**src/rtl/ti_adc_pkg.sv**
```systemverilog
// Shared mode encodings, frame counter width and the saturating offset-correction
// helper used by the time-interleaved ADC capture path.
package ti_adc_pkg;

  typedef enum logic [1:0] {
    MODE_INTERLEAVED = 2'd0,
    MODE_SINGLE      = 2'd1
  } mode_e;

  localparam int FRAME_COUNT_W = 16;
  localparam int CORR_W        = 34;

  // Wider than BITS+OS_BITS+1 so the subtraction is exact for any width up to 32.
  function automatic logic [31:0] sat_correct(
    input logic [31:0] data,
    input logic [31:0] offset,
    input int          bits,
    input int          os_bits
  );
    logic signed [CORR_W-1:0] os_ext;
    logic signed [CORR_W-1:0] diff;
    logic signed [CORR_W-1:0] max_val;
    os_ext  = $signed({2'b00, offset} << (CORR_W - os_bits)) >>> (CORR_W - os_bits);
    diff    = $signed({2'b00, data}) - os_ext;
    max_val = $signed((CORR_W'(1) << bits) - CORR_W'(1));
    if (diff[CORR_W-1]) begin
      return '0;
    end else if (diff > max_val) begin
      return 32'(max_val);
    end
    return 32'(diff);
  endfunction

endpackage

```
**src/rtl/ti_adc_frame_fifo.sv**
```systemverilog
// First-word fall-through frame FIFO; accepts a push while full when a pop
// happens in the same cycle and holds the last popped frame when empty.
module ti_adc_frame_fifo #(
  parameter int WIDTH = 72,
  parameter int DEPTH = 4
) (
  input  logic             clk,
  input  logic             rst_n,
  input  logic             push,
  input  logic [WIDTH-1:0] push_data,
  input  logic             pop,
  output logic [WIDTH-1:0] head_data,
  output logic             empty,
  output logic             push_ok
);
  localparam int AW = $clog2(DEPTH);
  localparam logic [AW:0] CNT_FULL = (AW + 1)'(DEPTH);

  logic [WIDTH-1:0] mem_q [DEPTH];
  logic [WIDTH-1:0] mem_d [DEPTH];
  logic [AW-1:0]    wr_q, wr_d;
  logic [AW-1:0]    rd_q, rd_d;
  logic [AW:0]      cnt_q, cnt_d;
  logic [WIDTH-1:0] last_q, last_d;
  logic             full;
  logic             pop_ok;

  always_comb begin
    empty   = (cnt_q == '0);
    full    = (cnt_q == CNT_FULL);
    push_ok = push && (!full || pop);
    pop_ok  = pop && !empty;

    mem_d = mem_q;
    if (push_ok) begin
      mem_d[wr_q] = push_data;
    end
    wr_d   = push_ok ? wr_q + 1'b1 : wr_q;
    rd_d   = pop_ok ? rd_q + 1'b1 : rd_q;
    last_d = pop_ok ? mem_q[rd_q] : last_q;

    unique case ({push_ok, pop_ok})
      2'b10:   cnt_d = cnt_q + 1'b1;
      2'b01:   cnt_d = cnt_q - 1'b1;
      default: cnt_d = cnt_q;
    endcase

    // Once drained the output keeps showing the frame that was last consumed.
    head_data = empty ? last_q : mem_q[rd_q];
  end

  always_ff @(posedge clk) begin
    if (!rst_n) begin
      for (int i = 0; i < DEPTH; i++) begin
        mem_q[i] <= '0;
      end
      wr_q   <= '0;
      rd_q   <= '0;
      cnt_q  <= '0;
      last_q <= '0;
    end else begin
      mem_q  <= mem_d;
      wr_q   <= wr_d;
      rd_q   <= rd_d;
      cnt_q  <= cnt_d;
      last_q <= last_d;
    end
  end

endmodule

```
**src/rtl/ti_adc_frame_assembler.sv**
```systemverilog
// Capture stage behind the interleaved SAR core: strobe sequencing, offset
// correction, frame packing and FIFO hand-off with status flags.
module ti_adc_frame_assembler
  import ti_adc_pkg::*;
#(
  parameter int WAYS    = 8,
  parameter int BITS    = 9,
  parameter int OS_BITS = 8,
  parameter int DEPTH   = 4
) (
  input  logic                     CLK,
  input  logic                     RSTN,
  input  logic                     EN,
  input  logic [1:0]               MODE,
  input  logic [$clog2(WAYS)-1:0]  SEL,
  input  logic [WAYS-1:0]          SLICE_VALID,
  input  logic [WAYS*BITS-1:0]     SLICE_DATA,
  input  logic [WAYS*OS_BITS-1:0]  OSCAL,
  input  logic                     CLR_ERR,
  output logic [WAYS*BITS-1:0]     FRAME_DATA,
  output logic                     FRAME_VALID,
  input  logic                     FRAME_READY,
  output logic                     CLKOUT_DES,
  output logic [FRAME_COUNT_W-1:0] FRAME_COUNT,
  output logic                     OVERFLOW,
  output logic                     SEQ_ERR
);
  localparam int PTR_W = $clog2(WAYS);
  localparam int FW    = WAYS * BITS;

  logic [PTR_W-1:0]         ptr_q, ptr_d;
  mode_e                    mode_prev_q, mode_prev_d;
  logic [PTR_W-1:0]         sel_prev_q, sel_prev_d;
  logic                     s1_valid_q, s1_valid_d;
  logic [PTR_W-1:0]         s1_lane_q, s1_lane_d;
  logic [BITS-1:0]          s1_data_q, s1_data_d;
  logic [FW-1:0]            lanes_q, lanes_d;
  logic                     done_q, done_d;
  logic                     clkout_q, clkout_d;
  logic [FRAME_COUNT_W-1:0] count_q, count_d;
  logic                     overflow_q, overflow_d;
  logic                     seq_err_q, seq_err_d;

  mode_e            mode_eff;
  logic             setting_chg;
  logic [PTR_W-1:0] base_ptr;
  logic [WAYS-1:0]  onehot_ptr;
  logic [WAYS-1:0]  slice0_only;
  logic             take;
  logic             seq_set;
  logic [PTR_W-1:0] take_slice;
  int               slice_idx;
  int               lane_idx;
  logic             fifo_empty;
  logic             push_ok;
  logic             pop;

  // A mode/slice change restarts the frame, and the current strobe is judged against lane 0.
  always_comb begin
    mode_eff    = (MODE == MODE_SINGLE) ? MODE_SINGLE : MODE_INTERLEAVED;
    setting_chg = (mode_eff != mode_prev_q) || (SEL != sel_prev_q);
    base_ptr    = setting_chg ? '0 : ptr_q;
    onehot_ptr  = '0;
    onehot_ptr[base_ptr] = 1'b1;
    slice0_only = {{(WAYS-1){1'b0}}, 1'b1};
    mode_prev_d = mode_eff;
    sel_prev_d  = SEL;

    take       = 1'b0;
    seq_set    = 1'b0;
    take_slice = base_ptr;
    s1_lane_d  = base_ptr;
    ptr_d      = base_ptr;

    if (!EN) begin
      ptr_d = '0;
    end else if (mode_eff == MODE_SINGLE) begin
      take_slice = SEL;
      if (SLICE_VALID[SEL]) begin
        take  = 1'b1;
        ptr_d = base_ptr + 1'b1;
      end
    end else if (SLICE_VALID == onehot_ptr) begin
      take  = 1'b1;
      ptr_d = base_ptr + 1'b1;
    end else if (SLICE_VALID != '0) begin
      seq_set = 1'b1;
      ptr_d   = '0;
      if (SLICE_VALID == slice0_only) begin
        take       = 1'b1;
        take_slice = '0;
        s1_lane_d  = '0;
        ptr_d      = PTR_W'(1);
      end
    end

    slice_idx  = int'(take_slice);
    s1_valid_d = take;
    s1_data_d  = BITS'(sat_correct(32'(SLICE_DATA[slice_idx*BITS +: BITS]),
                                   32'(OSCAL[slice_idx*OS_BITS +: OS_BITS]),
                                   BITS, OS_BITS));
  end

  // Registered sample lands in its lane; writing the last lane queues the frame for the FIFO.
  always_comb begin
    lane_idx = int'(s1_lane_q);
    lanes_d  = lanes_q;
    done_d   = 1'b0;
    if (s1_valid_q) begin
      lanes_d[lane_idx*BITS +: BITS] = s1_data_q;
      done_d = (s1_lane_q == PTR_W'(WAYS - 1));
    end

    pop        = !fifo_empty && FRAME_READY;
    clkout_d   = clkout_q ^ push_ok;
    count_d    = count_q + FRAME_COUNT_W'(push_ok);
    overflow_d = (done_q && !push_ok) ? 1'b1 : (CLR_ERR ? 1'b0 : overflow_q);
    seq_err_d  = seq_set ? 1'b1 : (CLR_ERR ? 1'b0 : seq_err_q);
  end

  always_ff @(posedge CLK) begin
    if (!RSTN) begin
      ptr_q       <= '0;
      mode_prev_q <= MODE_INTERLEAVED;
      sel_prev_q  <= '0;
      s1_valid_q  <= 1'b0;
      s1_lane_q   <= '0;
      s1_data_q   <= '0;
      lanes_q     <= '0;
      done_q      <= 1'b0;
      clkout_q    <= 1'b0;
      count_q     <= '0;
      overflow_q  <= 1'b0;
      seq_err_q   <= 1'b0;
    end else begin
      ptr_q       <= ptr_d;
      mode_prev_q <= mode_prev_d;
      sel_prev_q  <= sel_prev_d;
      s1_valid_q  <= s1_valid_d;
      s1_lane_q   <= s1_lane_d;
      s1_data_q   <= s1_data_d;
      lanes_q     <= lanes_d;
      done_q      <= done_d;
      clkout_q    <= clkout_d;
      count_q     <= count_d;
      overflow_q  <= overflow_d;
      seq_err_q   <= seq_err_d;
    end
  end

  ti_adc_frame_fifo #(
    .WIDTH (FW),
    .DEPTH (DEPTH)
  ) u_fifo (
    .clk       (CLK),
    .rst_n     (RSTN),
    .push      (done_q),
    .push_data (lanes_q),
    .pop       (pop),
    .head_data (FRAME_DATA),
    .empty     (fifo_empty),
    .push_ok   (push_ok)
  );

  assign FRAME_VALID = !fifo_empty;
  assign CLKOUT_DES  = clkout_q;
  assign FRAME_COUNT = count_q;
  assign OVERFLOW    = overflow_q;
  assign SEQ_ERR     = seq_err_q;

endmodule
```
**config.mk**
```make
export PLATFORM = ihp-sg13g2
export DESIGN_NAME = ti_adc_frame_assembler
export DESIGN_NICKNAME = d
export VERILOG_FILES = /design/src/rtl/ti_adc_pkg.sv /design/src/rtl/ti_adc_frame_fifo.sv /design/src/rtl/ti_adc_frame_assembler.sv
export SDC_FILE = /design/constraint.sdc
export NUM_CORES = 1
export LEC_CHECK = 0
export ABC_AREA = 0
export ABC_CLOCK_PERIOD_IN_PS = 4900
export BUFFER_PORTS_ARGS = -buffer_cell sg13g2_buf_2
export CAP_MARGIN = 25
export CORE_UTILIZATION = 50
export DETAILED_ROUTE_END_ITERATION = 8
export PLACE_DENSITY = 0.71
export SLEW_MARGIN = 20
export SYNTH_ARGS = -nofsm -noshare
export SYNTH_HDL_FRONTEND = slang
export SYNTH_SLANG_ARGS = --single-unit
```
**constraint.sdc**
```tcl
create_clock -name CLK -period 4.9 [get_ports CLK]
set_clock_uncertainty 0.1 [all_clocks]
set_input_delay 0.98 -clock CLK [delete_from_list [all_inputs] [get_ports CLK]]
set_output_delay 0.98 -clock CLK [all_outputs]
set_load 0.02 [all_outputs]
```
==> results.toml, run 1 <==
[timing]
drv_fanout = 1
final.min_clock_period_ps = 4068
max_freq_ghz = 0.2458
setup_viol = 0
worst_pin_slew_ps = 621.2
tns_ps = 0
max-slew-margin-rel_pct = 75.22
hold_viol_final = 0
timing.final.crit_share_pct = 83.01
hold_slack_ps = 204.1
maxSlewViolCount = 0
rsz0062_at_grt = "false"

[clock_tree]
clkSinkCount = 479
cts.clk_slew.worst_paths_ps = 20
postCtsSetupRepairBufs = 0
cts_made_buffers = 77
cts_resized = 0
clk_latency_ps = 330
cts_buffer_depth = 3
cts_tree = "built"
root_buffer = "buf_16"
htree_levels = 4
ctsHoldBuffers = 0

[routing]
routed_via_density = 5.977
metal2Wirelength_um = 45510
vias = 19790
finalWirelength_um = 90420
metal3_wirelength_um = 41920
firstDrtPassIters = 5
ant_nets = 0
avgRoutedWirePerCell_um = 27.31
wl_metal4_um = 2879
drtIter0Drc = 916
route.detailed.drc = 0

[finish]
drive_gt1_share_pct = 10.27
fillers = 4626
fin_util_pct = 59.95
nets = 3462
area_delta_synth_final_pct = 18.13
diodes = 0

[synth]
postSynthCellCount = 2573
yosysSeqAreaShare_pct = 50.01
synth_area_um2 = 46930
synth_seq_cells = 479
yosysMostFrequentCell = "dfrbpq_1"
synth_top_area_cell = "dfrbpq_1"
synthFlopType = "dfrbpq_1"
synth_warnings = 1
synth_commonest_cells = "479 x dfrbpq_1, 313 x nand2_1, 288 x a21oi_1"
synth_area_leaders = "dfrbpq_1 50%, mux2_1 10%, mux4_1 7.1%"
yosys.cell_types.count = 36
synth_top_area_share_pct = 50.01
syn_avg_cell_area_um2 = 18.24

[floorplanning]
std_cell_rows = 80
start_util_pct = 50.75
die_area_um2 = 116500
die_h_um = 341.4
coreArea_um2 = 92460
ios = 246
n_tap_cell = 0
die_w_um = 341.4

[worst_hold_path]
hold_class = "reg -> reg"

[worst_setup_path]
reg2reg_depth = 15
startpoint_type = "primary input"
cp_data_required_time_ps = 5000
critPathKind = "in -> reg"
endpoint = "s1_data_q[0]"
arrival_ps = 4170
rr_endpoint = "s1_data_q[0]"
r2r_setup_slack_ps = 1510
cp_max_fo = 8
timing.rr.start = "sel_prev_q[2]"
startpoint = "SLICE_VALID[7]"
worst_setup_path_end_kind = "flip-flop"

[global_route]
grt_antenna_before_repair = 0
grt_pass1_vias = 20850
grt_max_degree = 17
grt_pass1_wl_um = 141300
grt_util_all_layers_pct = 10.03
grt-ovfl-total = 0

[pwr]
p_per_area_nw_per_um2 = 166.6
sw_frac_of_total_pct = 15.20
combPwrFrac_pct = 3.1
p_clk_share_pct = 38.7
netSwitchingPower_mw = 1.404
p_int_mw = 7.831
pwr-share-seq_pct = 58.2
ir_drop_uv = 2793
leakage_nw = 2639

[run_status]
status = "complete, but fails checks"
violations = "max-fanout violations"

[place]
routabilityCongestion = 0.6278
portBuffers = 245
hpwl_um = 69380

[run]
drv_cap = 0
==> critical path, stage by stage <==
cell,delay (ps)
buf_2,90
nor4_2,190
nand4_1,340
a21o_1,270
a22oi_1,340
buf_1,260
buf_1,250
buf_1,310
mux4_1,300
mux2_1,170
a221oi_1,180
nor2_2,120
o21ai_1,240
o21ai_1,110
==> cells by family (layout without fill, tap and decap cells) <==
| group | Yosys count | count (layout) | synth area share (%) |
|---|---|---|---|
| flops | 479 | 479 | 50.01 |
| compound gates | 511 | 511 | 10.37 |
| mux | 351 | 351 | 17.31 |
| other cells | 1 | 479 | 0.01547 |
| simple gates | 821 | 821 | 14.69 |
| xor+xnor | 39 | 39 | 1.206 |
| buf+inv | 371 | 631 | 6.395 |
==> placed cells by master (no fill, tap or decap), drive strengths merged <==
master and instances:
nand3 28, a22oi 23, nand2 314, nand4 4, tiehi 479, nor3 11
o21ai 163, or3 5, xnor2 29, a21oi 289, nor2 72, mux2 263
or4 1, xor2 10, a221oi 30, and2 191, buf 587, nand2b 160
nand3b 4, a21o 6, nor4 17, dfrbpq 479, nor2b 5, and3 5
inv 44, mux4 88, or2 4
==> worst min path at each step <==
stage	slack [ps]	cells past startpoint	startpoint	end
floorplan	180	2	u_fifo.mem_q[131]	u_fifo.mem_q[131]
global placement	190	2	u_fifo.mem_q[94]	u_fifo.mem_q[94]
detailed placement	200	2	u_fifo.mem_q[110]	u_fifo.mem_q[110]
CTS	200	2	u_fifo.mem_q[110]	u_fifo.mem_q[110]
global route	190	2	lanes_q[61]	u_fifo.mem_q[277]
finish	200	2	u_fifo.mem_q[287]	u_fifo.mem_q[287]
==> state kept, by name, indices dropped and copies added, names as in the netlist, 2 cells and up <==
| name | count |
|---|---|
| u_fifo.rd_q | 2 |
| lanes_q | 72 |
| FRAME_COUNT | 16 |
| u_fifo.cnt_q | 3 |
| s1_lane_q | 3 |
| u_fifo.last_q | 72 |
| s1_data_q | 9 |
| u_fifo.wr_q | 2 |
| sel_prev_q | 3 |
| ptr_q | 3 |
| u_fifo.mem_q | 288 |
==> power by group through the flow <==
| stage | logic, mW | clock network (mW) | registers, mW |
|---|---|---|---|
| after floorplan | 0.223 | 0 | 5.37 |
| after global placement | 0.273 | 0 | 5.42 |
| after detailed placement | 0.278 | 0 | 5.42 |
| after CTS | 0.278 | 3.61 | 5.38 |
| after global routing | 0.320 | 3.76 | 5.38 |
| final | 0.288 | 3.58 | 5.37 |
==> per-layer routing <==
metal   GRT usage, %  part of all wire, %
Metal4        0.1450                  3.2
Metal3         16.88                   46
Metal5             0                 0.12
Metal2         23.68                   50
==> layout make-up <==
class,instances,area (um^2),share of cell area (%)
tie cells,479,3476,6.271
clock buffers,81,3674,6.628
multi-input cells,1722,20450,36.90
inverters,43,234.1,0.4222
repair buffers,506,4124,7.440
flip-flops and latches,479,23470,42.33
clock inverters,1,5.443,0.009820
==> through the flow <==
step | cell area, um^2 | setup WS (ps) | power [mW] | instances
6_report | 55430 | 832.4 | 9.237 | 3311
5_1_grt | 55430 | 574.0 | 9.453 | 3311
4_1_cts | 55430 | 906.8 | 9.268 | 3311
3_5_place_dp | 51750 | 544.8 | 5.697 | 3229
3_3_place_gp | 51750 | 704.4 | 5.692 | 3229
2_1_floorplan | 50400 | 1578 | 5.591 | 3051
Power figures use the tool's default switching activity.
==> inputs of run 2 (changes only) <==
- ABC_CLOCK_PERIOD_IN_PS: 4900 -> 3960
- clock period: 4.9 -> 3.96 ns (I/O delays scaled with it)
==> run 2 against run 1 <==
Net effect:
- the run still ends with max-fanout violations unresolved
- worst setup slack got worse by 360 ps
- sequential cell count unchanged
- die area is the same
- power grew 24%
- register-to-register slack lost 500 ps
==> results.toml, run 2 (synthesis results as in run 1) <==
[timing]
hold_viol_final = 0
hold_slack_ps = 200.1
worst_slack_ps = 472.0
rsz0062_at_grt = "false"
worst_pin_slew_ps = 621.1
max_freq_ghz = 0.2867
setup_viol = 0
max-slew-margin-rel_pct = 75.23
timing.final.crit_share_pct = 88.08
tns_ps = 0
maxSlewViolCount = 0
final.min_clock_period_ps = 3488
drv_fanout = 1

[worst_setup_path]
reg2reg_depth = 14
cp_data_required_time_ps = 4050
crit_buf_inv = 2
arrival_ps = 3580
cpMaxStageDelayCell = "a22oi_1"
cp_max_fo = 8
cp_common_cell = "o21ai_1"
path_cells = "buf_2 > nor4_2 > nand4_1 > a21o_1 > a22oi_1 > buf_1 > o21ai_1 > mux2_1 > a22oi_1 > o21ai_1 > a221oi_1 > a221oi_1 > nor2_2 > nand3_1 > o21ai_1"
critPathKind = "in -> reg"
startpoint_type = "primary input"
worst_setup_path_end_kind = "flip-flop"
crit_cells = 15
max_stage_delay_ps = 330
cp_top_family = "compound AO/OA/AOI/OAI gates"

[floorplanning]
die_h_um = 341.4
coreArea_um2 = 92460
std_cell_rows = 80
ios = 246
n_tap_cell = 0
start_util_pct = 50.75
die_w_um = 341.4
die_area_um2 = 116500

[routing]
route.detailed.drc = 0
routed_via_density = 5.987
vias = 19930
avgRoutedWirePerCell_um = 28.03
firstDrtPassIters = 6
drtIter0Drc = 1096
finalWirelength_um = 93300
ant_nets = 0

[finish]
diodes = 0
regMostFlops = "u_fifo.mem_q"
largest_register_ffs = 288
top_regs = "u_fifo.mem_q (288), lanes_q (72), u_fifo.last_q (72)"
nets = 3480
area_delta_synth_final_pct = 18.52
drive_gt1_share_pct = 10.66
final_cell_mix = "479 x dfrbpq_1, 479 x tiehi, 313 x nand2_1"
fillers = 4614

[clock_tree]
clkSinkCount = 479
root_buffer = "buf_16"
ctsHoldBuffers = 0
htree_levels = 4
cts_tree = "built"
clk_latency_ps = 330
cts_resized = 0
cts.clk_slew.worst_paths_ps = 20
postCtsSetupRepairBufs = 0
cts_buffer_depth = 3
cts_made_buffers = 77

[global_route]
grt_util_all_layers_pct = 10.31
grt_pass1_wl_um = 144800
grt-ovfl-total = 0
grt_max_degree = 17
grt_pass1_vias = 21070
grt_antenna_before_repair = 0

[place]
pre_cts_slack_ps = 205.3
routabilityCongestion = 0.6211
portBuffers = 245
hpwl_um = 71000

[run_status]
status = "complete, but fails checks"
violations = "max-fanout violations"

[pwr]
leakage_nw = 2635
ir_drop_uv = 4518
p_per_area_nw_per_um2 = 205.7

[worst_hold_path]
hold_depth = 2
hold_class = "reg -> reg"

[run]
drv_cap = 0
[run 2: changes by cell type in the layout (fill, tap and decap cells not counted), sizes merged]
cell and change:
buf +18
[run 2: tightest hold or removal path, stage by stage, from the launching register on]
cell	delay [ps]
dfrbpq_1	170
nand2b_1	40
a21oi_1	50
[run 2: metal layers]
| layer | part of all wire (%) | GRT usage (%) | wire length (um) |
|---|---|---|---|
| Metal5 | 0.029 | 0 | 27 |
| Metal4 | 3.0 | 0.2647 | 2823 |
| Metal3 | 45 | 16.85 | 42250 |
| Metal2 | 52 | 24.86 | 48200 |
[run 2: stage by stage]
stage                     power [mW]  cells  instance area [um^2]  utilization [%]
final                          11.44   3329                 55620            60.15
after global routing           11.69   3329                 55620            60.15
after CTS                      11.48   3329                 55620            60.15
after detailed placement       7.053   3247                 51940            56.17
after global placement         7.047   3247                 51940            56.17
after floorplan                6.918   3051                 50400                -
[run 2: final timing paths]
kind / startpoint / slack [ps] / to
worst max-delay path: SLICE_VALID[7] / 470 / s1_data_q[2]
worst min-delay path: u_fifo.mem_q[83] / 200 / u_fifo.mem_q[83]
worst max register to register: sel_prev_q[2] / 1010 / s1_data_q[2]
worst min register to register: u_fifo.mem_q[83] / 200 / u_fifo.mem_q[83]
[run 2: where the power goes]
part / internal, mW / switching (mW) / total [mW]
Clock: 2.97 / 1.46 / 4.43
Combinational: 0.135 / 0.227 / 0.363
Sequential: 6.59 / 0.0615 / 6.65
Total: 9.69 / 1.75 / 11.4
[run 2: final cells by class]
| cell class | instances | area, um^2 | share of cell area, % |
|---|---|---|---|
| Inverter | 43 | 234.1 | 0.4208 |
| Timing Repair Buffer | 524 | 4311 | 7.751 |
| Clock inverter | 1 | 5.443 | 0.009787 |
| Tie cell | 479 | 3476 | 6.250 |
| Sequential cell | 479 | 23470 | 42.19 |
| Multi-Input combinational cell | 1722 | 20450 | 36.77 |
| Clock buffer | 81 | 3674 | 6.606 |
